**config.mk**
```make
export PLATFORM = asap7
export DESIGN_NAME = irq_controller_flat
export DESIGN_NICKNAME = d
export VERILOG_FILES = /design/src/rtl/irq_pkg.sv /design/src/rtl/irq_if.sv /design/src/rtl/irq_priority_enc.sv /design/src/rtl/irq_controller.sv /design/src/flat_wrapper.sv
export SDC_FILE = /design/constraint.sdc
export NUM_CORES = 1
export LEC_CHECK = 0
export BUFFER_PORTS_ARGS = -buffer_cell BUFx2_ASAP7_75t_R
export CAP_MARGIN = 20
export CORE_MARGIN = 1.2
export CORE_UTILIZATION = 35
export CORNER = BC
export DETAILED_ROUTE_END_ITERATION = 8
export GPL_TIMING_DRIVEN = 0
export MAX_ROUTING_LAYER = M5
export PLACE_DENSITY = 0.52
export SLEW_MARGIN = 30
export SYNTH_ARGS = -nofsm -noshare
export SYNTH_HDL_FRONTEND = slang
export SYNTH_SLANG_ARGS = --single-unit
```
**constraint.sdc**
```tcl
# times in ps, capacitances in fF
create_clock -name clk -period 360 [get_ports clk]
set_input_delay 72 -clock clk [delete_from_list [all_inputs] [get_ports clk]]
set_output_delay 72 -clock clk [all_outputs]
set_load 1 [all_outputs]
```
**src/rtl/irq_pkg.sv**
```systemverilog
// Shared definitions for the vectored interrupt controller: register
// offsets of the 8-bit IO window, the request FSM state type and the
// channel-index width helper.
package irq_pkg;

  localparam logic [1:0] REG_ENABLE    = 2'd0;
  localparam logic [1:0] REG_EDGE_SEL  = 2'd1;
  localparam logic [1:0] REG_PENDING   = 2'd2;
  localparam logic [1:0] REG_INSERVICE = 2'd3;

  typedef enum logic {IDLE = 1'b0, REQ = 1'b1} irq_state_t;

  // Index width for n channels; a single channel still needs one bit.
  function automatic int idxWidth(input int n);
    return (n <= 1) ? 1 : $clog2(n);
  endfunction

endpackage

```
**src/rtl/irq_if.sv**
```systemverilog
// CPU-facing bundle: interrupt request/vector handshake plus the register
// window on the data/IO bus.
//   master : CPU side (drives ack/eoi and bus strobes)
//   slave  : controller side (drives request, vector, read data)
interface irq_if;
  logic        irq_req;
  logic [15:0] irq_vector;
  logic        irq_ack;
  logic        irq_eoi;
  logic [1:0]  io_addr;
  logic [7:0]  io_wdata;
  logic        io_we;
  logic        io_re;
  logic [7:0]  io_rdata;

  modport master (
    input  irq_req, irq_vector, io_rdata,
    output irq_ack, irq_eoi, io_addr, io_wdata, io_we, io_re
  );

  modport slave (
    output irq_req, irq_vector, io_rdata,
    input  irq_ack, irq_eoi, io_addr, io_wdata, io_we, io_re
  );
endinterface

```
**src/rtl/irq_priority_enc.sv**
```systemverilog
// Combinational lowest-index-set encoder.
//   vec   : input bit vector
//   valid : any bit of vec set
//   idx   : index of the lowest set bit (0 when none set)
module irq_priority_enc #(
  parameter int N = 8,
  parameter int W = 3
) (
  input  logic [N-1:0] vec,
  output logic         valid,
  output logic [W-1:0] idx
);
  always_comb begin
    valid = |vec;
    idx   = '0;
    // Scan downward so the lowest set index is the last one written.
    for (int i = N - 1; i >= 0; i--) begin
      if (vec[i]) idx = W'(i);
    end
  end
endmodule

```
**src/rtl/irq_controller.sv**
```systemverilog
// Vectored interrupt controller: NUM_IRQ level/edge sources, per-channel
// enable, fixed priority (channel 0 highest), in-service nesting, one
// request plus a 16-bit handler vector to the CPU.
//   clk, reset : clock, synchronous active-high reset
//   irq_in     : peripheral sources (synchronous to clk)
//   irq_clr    : one-cycle clear strobe to the acknowledged source
//   bus        : CPU request/ack/eoi handshake and register window
module irq_controller
  import irq_pkg::*;
#(
  parameter int          NUM_IRQ       = 8,
  parameter logic [15:0] VECTOR_BASE   = 16'h0008,
  parameter int          VECTOR_STRIDE = 2
) (
  input  logic               clk,
  input  logic               reset,
  input  logic [NUM_IRQ-1:0] irq_in,
  output logic [NUM_IRQ-1:0] irq_clr,
  irq_if.slave               bus
);
  localparam int IW = idxWidth(NUM_IRQ);

  logic [NUM_IRQ-1:0] enable, edgeSel, pending, inService, irqPrev;
  logic [NUM_IRQ-1:0] eligible, rise, w1c, ackSet, eoiClr, pendNext, latchedOh;
  logic [IW-1:0]      idxQ, eligIdx, isIdx;
  logic               eligValid, isValid, winner, ackNow;
  irq_state_t         state;
  logic               reqQ;
  logic [15:0]        vectorQ;
  logic [7:0]         rdataQ, rdMux;

  function automatic logic [15:0] vecOf(input logic [IW-1:0] i);
    return VECTOR_BASE + 16'(i) * 16'(VECTOR_STRIDE);
  endfunction

  assign eligible = pending & enable;

  irq_priority_enc #(.N(NUM_IRQ), .W(IW)) uEligEnc (
    .vec(eligible), .valid(eligValid), .idx(eligIdx)
  );
  irq_priority_enc #(.N(NUM_IRQ), .W(IW)) uIsEnc (
    .vec(inService), .valid(isValid), .idx(isIdx)
  );

  // Only a strictly higher-priority source than everything in service may
  // preempt; equal priority would re-enter the running handler.
  assign winner = eligValid && (!isValid || (eligIdx < isIdx));

  always_comb begin
    latchedOh       = '0;
    latchedOh[idxQ] = 1'b1;
  end

  assign ackNow = (state == REQ) && bus.irq_ack;
  assign ackSet = ackNow ? latchedOh : '0;
  assign rise   = irq_in & ~irqPrev;
  assign w1c    = (bus.io_we && bus.io_addr == REG_PENDING) ?
                  bus.io_wdata[NUM_IRQ-1:0] : '0;

  // eoi retires the highest-priority in-service level, evaluated on the
  // pre-ack state so a same-cycle ack is never cleared by its own eoi.
  always_comb begin
    eoiClr = '0;
    if (bus.irq_eoi && isValid) eoiClr[isIdx] = 1'b1;
  end

  // Edge channels: a new edge beats both W1C and ack clear in the same cycle.
  // Level channels simply follow the source.
  assign pendNext = (edgeSel & ((pending & ~w1c & ~ackSet) | rise)) |
                    (~edgeSel & irq_in);

  always_comb begin
    rdMux = '0;
    case (bus.io_addr)
      REG_ENABLE:    rdMux[NUM_IRQ-1:0] = enable;
      REG_EDGE_SEL:  rdMux[NUM_IRQ-1:0] = edgeSel;
      REG_PENDING:   rdMux[NUM_IRQ-1:0] = pending;
      REG_INSERVICE: rdMux[NUM_IRQ-1:0] = inService;
      default:       rdMux = '0;
    endcase
  end

  always_ff @(posedge clk) begin
    if (reset) begin
      enable    <= '0;
      edgeSel   <= '0;
      pending   <= '0;
      inService <= '0;
      irqPrev   <= '0;
      irq_clr   <= '0;
      rdataQ    <= '0;
      state     <= IDLE;
      reqQ      <= 1'b0;
      idxQ      <= '0;
      vectorQ   <= VECTOR_BASE;
    end else begin
      irqPrev   <= irq_in;
      pending   <= pendNext;
      inService <= (inService & ~eoiClr) | ackSet;
      irq_clr   <= '0;

      if (bus.io_we) begin
        case (bus.io_addr)
          REG_ENABLE:   enable  <= bus.io_wdata[NUM_IRQ-1:0];
          REG_EDGE_SEL: edgeSel <= bus.io_wdata[NUM_IRQ-1:0];
          default: ;
        endcase
      end
      if (bus.io_re) rdataQ <= rdMux;

      case (state)
        IDLE: begin
          if (winner) begin
            idxQ    <= eligIdx;
            vectorQ <= vecOf(eligIdx);
            reqQ    <= 1'b1;
            state   <= REQ;
          end
        end
        REQ: begin
          // Index/vector stay frozen here; preemption is re-evaluated in IDLE.
          if (bus.irq_ack) begin
            reqQ    <= 1'b0;
            irq_clr <= latchedOh;
            state   <= IDLE;
          end else if (!eligible[idxQ]) begin
            reqQ  <= 1'b0;
            state <= IDLE;
          end
        end
        default: state <= IDLE;
      endcase
    end
  end

  assign bus.irq_req    = reqQ;
  assign bus.irq_vector = vectorQ;
  assign bus.io_rdata   = rdataQ;

endmodule

```
**src/flat_wrapper.sv**
```systemverilog
// flat-port wrapper written by rule: the top's interface ports become plain ports
module irq_controller_flat import irq_pkg::*;
#(
  parameter int          NUM_IRQ       = 8,
  parameter logic [15:0] VECTOR_BASE   = 16'h0008,
  parameter int          VECTOR_STRIDE = 2
)
  (clk, reset, irq_in, irq_clr, bus_irq_req, bus_irq_vector, bus_io_rdata, bus_irq_ack, bus_irq_eoi, bus_io_addr, bus_io_wdata, bus_io_we, bus_io_re);
  irq_if bus_i ();
  input  logic clk;
  input  logic reset;
  input  logic [NUM_IRQ-1:0] irq_in;
  output logic [NUM_IRQ-1:0] irq_clr;
  output wire logic [$bits(bus_i.irq_req)-1:0] bus_irq_req;
  output wire logic [$bits(bus_i.irq_vector)-1:0] bus_irq_vector;
  output wire logic [$bits(bus_i.io_rdata)-1:0] bus_io_rdata;
  input wire logic [$bits(bus_i.irq_ack)-1:0] bus_irq_ack;
  input wire logic [$bits(bus_i.irq_eoi)-1:0] bus_irq_eoi;
  input wire logic [$bits(bus_i.io_addr)-1:0] bus_io_addr;
  input wire logic [$bits(bus_i.io_wdata)-1:0] bus_io_wdata;
  input wire logic [$bits(bus_i.io_we)-1:0] bus_io_we;
  input wire logic [$bits(bus_i.io_re)-1:0] bus_io_re;
  assign bus_irq_req = bus_i.irq_req;
  assign bus_irq_vector = bus_i.irq_vector;
  assign bus_io_rdata = bus_i.io_rdata;
  assign bus_i.irq_ack = bus_irq_ack;
  assign bus_i.irq_eoi = bus_irq_eoi;
  assign bus_i.io_addr = bus_io_addr;
  assign bus_i.io_wdata = bus_io_wdata;
  assign bus_i.io_we = bus_io_we;
  assign bus_i.io_re = bus_io_re;
  irq_controller #(.NUM_IRQ(NUM_IRQ), .VECTOR_BASE(VECTOR_BASE), .VECTOR_STRIDE(VECTOR_STRIDE)) u_core (.clk(clk), .reset(reset), .irq_in(irq_in), .irq_clr(irq_clr), .bus(bus_i));
endmodule
```
==> Word-level counts from Yosys, hierarchy flattened <==
Cells that the tools add are included.
{ "word_totals": {"wordCells": 89, "n_memories": 0, "latch_bits": 0, "inputBits": 24, "rom_bits": 0, "mem_bits_rw": 0, "ff_bits": 77} }
{ "classes": {"n_mul": 0, "bitwise_logic": 17, "n_reduce_logical": 16, "eq_ne": 5, "shift": 0, "addsub": 1, "div": 0, "muxes": 34, "magnitude_cmp": 5} }
{ "op_table": {"columns": ["op", "n"], "rows": [
  ["$and 8x8->8", 7],
  ["$mux 3", 16],
  ["$not 8->8", 5],
  ["$pmux 8 s4", 1],
  ["$mux 8", 3],
  ["$or 8x8->8", 3],
  ["$reduce_or 8->1", 2],
  ["$mux 1", 9],
  ["$lt 3x4->1 const B", 2],
  ["$reduce_and 2->1", 4],
  ["$demux 1 s3", 2],
  ["$ge 3x1->1 const B", 2],
  ["$logic_and 1x1->1", 6],
  ["$add 4x4->5 const A", 1],
  ["$eq 2x2->1 const B", 2],
  ["$pmux 1 s2", 2],
  ["$bmux 1 s3", 1],
  ["$lt 3x3->1", 1],
  ["$ne 3x3->1 const B", 1],
  ["$reduce_or 3->1", 1],
  ["$eq 2x1->1 const B", 1],
  ["$logic_not 2->1", 1],
  ["$ne 2x1->1 const B", 1],
  ["$not 1->1", 2],
  ["2 further kinds", 2]
]} }

==> Logic depth before layout (Yosys ltp) <==
{ "logic_depth": {"word_depth": 16, "mapped_depth": 7} }

==> Hierarchy <==
A second synthesis with hierarchy kept.
{ "hier_totals": {"hier_cells": 379, "hier_area_um2": 46.627} }
{ "by_module_without_submodules": {"columns": ["module", "seq_area_each_um2", "area_per_inst_um2", "n_inst", "cells_each"], "rows": [
  ["irq_controller", 18.079, 43.769, 1, 345],
  ["irq_priority_enc", 0.000, 1.429, 2, 17]
]} }

==> Worst setup path before layout <==
No wires, ideal clock.
{ "synth_path": {"kind": "input -> register", "startpoint": "input bus_io_addr[0]", "endpoint": "register u_core.pending[4]", "slack_ps": 147.8, "n_path_buf": 2, "path_stages": 7, "t_arrival_ps": 196.8, "cell_sequence": "INVx1 -> BUFx2 -> AND3x1 -> BUFx2 -> AO32x1 -> OR4x1 -> NAND2x1"} }
{ "synth_between": {"elab_chain_len": 9} }
{ "synth_rtl": {"columns": ["element", "line_no", "source"], "rows": [
  ["start: declaration", "flat_wrapper.sv:19", "input wire logic [$bits(bus_i.io_addr)-1:0] bus_io_addr;"],
  ["$eq 2x2->1", "irq_controller.sv:57", "assign w1c = (bus.io_we && bus.io_addr == REG_PENDING) ?"],
  ["$logic_and 1x1->1", "irq_controller.sv:57", null],
  ["$mux 8", "irq_controller.sv:57", null],
  ["$not 8->8", "irq_controller.sv:69", "assign pendNext = (edgeSel & ((pending & ~w1c & ~ackSet) | rise)) |"],
  ["$and 8x8->8 (2 in a row)", "irq_controller.sv:69", null],
  ["$or 8x8->8", "irq_controller.sv:69", null],
  ["$and 8x8->8", "irq_controller.sv:69", null],
  ["$or 8x8->8", "irq_controller.sv:69", null],
  ["end signal: assignment", "irq_controller.sv:98", "pending <= pendNext;"],
  ["end: declaration", "irq_controller.sv:23", "logic [NUM_IRQ-1:0] enable, edgeSel, pending, inService, irqPrev;"]
]} }
No other way between the ends.
A chain may end at the register's enable or synchronous reset.

==> summary.txt <==
status -> finished, final reports clean
Worst Path Required -> 288 ps
crit path kind -> register to output port
P per Cell Area -> 11,200 nW/µm²
Final setup viols -> 0
fin util -> 0.425
Placement Setup Slack -> 115 ps
final setup margin -> 141 ps
Avg Inst Size Synth -> 0.127 µm²
count of cell types in the netlist -> 34
Seq cells post-synth -> 62
CTS tree -> built
placed cells -> 491
Crit. End Element -> output port
max-cap violations -> 0
pins over their slew limit -> 0
fmax -> 4570 MHz
Ports -> 57
Vias/cell -> 6.68
Inserted Clock Buffers -> 9
CTS Buffer Depth -> 2
final WL -> 1.07 mm
post-synthesis sequential area ratio -> 0.400
Post-CTS Setup Bufs -> 0
RR Endpoint -> u_core.bus.irq_vector[3]$_SDFFE_PP1P_
H-tree levels -> 3
wire length per cell -> 2.11 µm
die height -> 13.8 µm
Worst setup SP type -> register
top post-synthesis cells by count -> DFFHQNx1 (62), INVx1 (41), NAND2x1 (37)
drt first pass iters -> 4
flop-to-flop setup slack -> 145 ps
die area -> 190 µm²
FF-to-FF path depth -> 6
CTS resizes -> 0
Design Area, Final -> 53.0 µm²
CTS Sinks -> 62
I/O Buffers -> 43
largest net degree at the start of global routing -> 11
worst hold path startpoint -> irq_in[7]
dominant cell by count in the synthesized netlist -> DFFHQNx1
Routed Antenna Nets -> 0
fraction of registers with async set/reset -> 0
Leak -> 32.8 nW
proportion of layout cells with a drive suffix above 1 -> 0.412
hold depth -> 2
Cell Area, Placed -> 51.2 µm²
cts hold-fix bufs -> 0
CP max FO -> 7
Post-synth top flop -> DFFHQNx1
Clk Tree Root Cell -> BUFx4
grt total ovfl -> 0
Final period util -> 0.608
fin crit period -> 219 ps
Yosys top cell by area -> DFFHQNx1
CP arrival -> 147 ps
setup_tns -> 0 ps
Area Overhead vs Synth -> 17.2%
GRT Total Usage -> 0.0914
max_slew headroom -> 0.828
Starting Density -> 0.362
via count -> 3,385
RSZ-0062 raised after global routing -> false
# DRC -> 0
Cell Rows -> 41
WHS Endpoint -> u_core.irqPrev[7]$_SDFF_PP0_
Hold WS -> 35.9 ps
Cells after Synth -> 355
synth top area cells -> DFFHQNx1 (40%), OA211x2 (7.7%), NAND2x1 (7.2%)
Mapped Area -> 45.2 µm²
Hold Vio Cnt, Final -> 0
final net count -> 444
Iter 0 DRT Violations -> 63
top cell type's share of synthesized area -> 0.400
Power, Total -> 0.594 mW
measured slew at the worst slew-check pin -> 54.9 ps
Yosys warnings -> 1
core box area -> 125 µm²
HP Class -> primary input to register
Final Non-Filler Cells -> 507
ANT cells -> 0
vias in the first global route -> 3,037
Peak VDD IR -> 4.90 mV
CTS clk-pin slew, worst paths -> 15 ps
HPWL after detailed placement -> 825 µm
reg2reg start -> u_core.pending[5]$_SDFF_PP0_
DIE WIDTH -> 13.8 µm
Setup Skew -> 4.24 ps
first-pass GRT wire length -> 1.65 mm
GP Congestion -> 0.628
Worst-Skew Late Latency -> 48 ps
==> report_power, final <==
| part | internal (mW) | switching (mW) |
|---|---|---|
| Combinational | 0.0484 | 0.0496 |
| Clock | 0.113 | 0.0947 |
| Sequential | 0.275 | 0.0137 |
| Total | 0.436 | 0.158 |
==> cells in the final DEF (no fill, tap or decap), types with 3 or more instances in the layout <==
master / count
OA211x2: 30
OAI22x1: 3
NOR2x1: 12
AOI21x1: 8
OR2x2: 6
OA21x2: 9
NAND2x1: 37
AND4x1: 4
INVx1: 41
AND3x1: 11
AOI211x1: 4
BUFx2: 75
AND2x2: 21
BUFx4: 10
TIELOx1: 12
AO21x1: 20
OR3x1: 15
OR4x1: 8
AO32x1: 8
OA222x2: 7
DFFHQNx1: 62
==> final cells by class <==
type / count / area, µm²
tap: 82 / 2.39
clock buffer: 14 / 1.65
inverter: 41 / 1.79
buffer: 32 / 2.43
fill: 664 / 71.9
timing repair buffer: 43 / 3.13
tie: 12 / 0.525
sequential: 62 / 18.1
multi-input combinational: 219 / 22.9
clock inverter: 2 / 0.146
==> cell families (layout without fill, tap and decap cells) <==
logic type | count (synthesis) | in the layout | share of synthesized area
buffers and inverters | 73 | 132 | 0.0935
other | 1 | 12 | 0.000967
and+or+nand+nor | 120 | 120 | 0.242
AOI/OAI and AO/OA | 99 | 99 | 0.264
DFF | 62 | 62 | 0.400
==> state kept, by name, indices dropped and copies added, names as in the netlist <==
register and count:
u_core.irqPrev 8, u_core.edgeSel 8, u_core.bus.io_rdata 8, u_core.pending 8, u_core.enable 8, u_core.inService 8, u_core.irq_clr 8, u_core.state 1
u_core.bus.irq_vector 1, u_core.bus.irq_req 1, u_core.idxQ 3
==> worst max-delay path, stage by stage (launching register included) <==
cell      delay (ps)
DFFHQNx1          48
INVx1             30
BUFx2             21
==> worst max path at each step <==
| stage | start | end | slack, ps |
|---|---|---|---|
| after global placement | bus_io_addr[0] | u_core.pending[3]$_SDFF_PP0_ | 115 |
| after CTS | u_core.idxQ[2]$_SDFFE_PP0P_ | bus_irq_vector[4] | 139 |
| after floorplan | bus_io_addr[0] | u_core.pending[4]$_SDFF_PP0_ | 148 |
| after detailed placement | bus_io_addr[0] | u_core.pending[3]$_SDFF_PP0_ | 115 |
| final | u_core.idxQ[2]$_SDFFE_PP0P_ | bus_irq_vector[4] | 141 |
| after global routing | u_core.idxQ[2]$_SDFFE_PP0P_ | bus_irq_vector[4] | 134 |
==> routing by layer <==
layer,wire [µm],global-route usage,up-vias,share of wire
M7,0,-,-,0
M6,0,-,0,0
M5,36,0.0274,0,0.034
M4,62,0.0225,41,0.058
M3,489,0.129,157,0.46
M2,481,0.166,1838,0.45
M1,-,-,1349,-
Note: power is estimated with default switching activity, not from simulation.
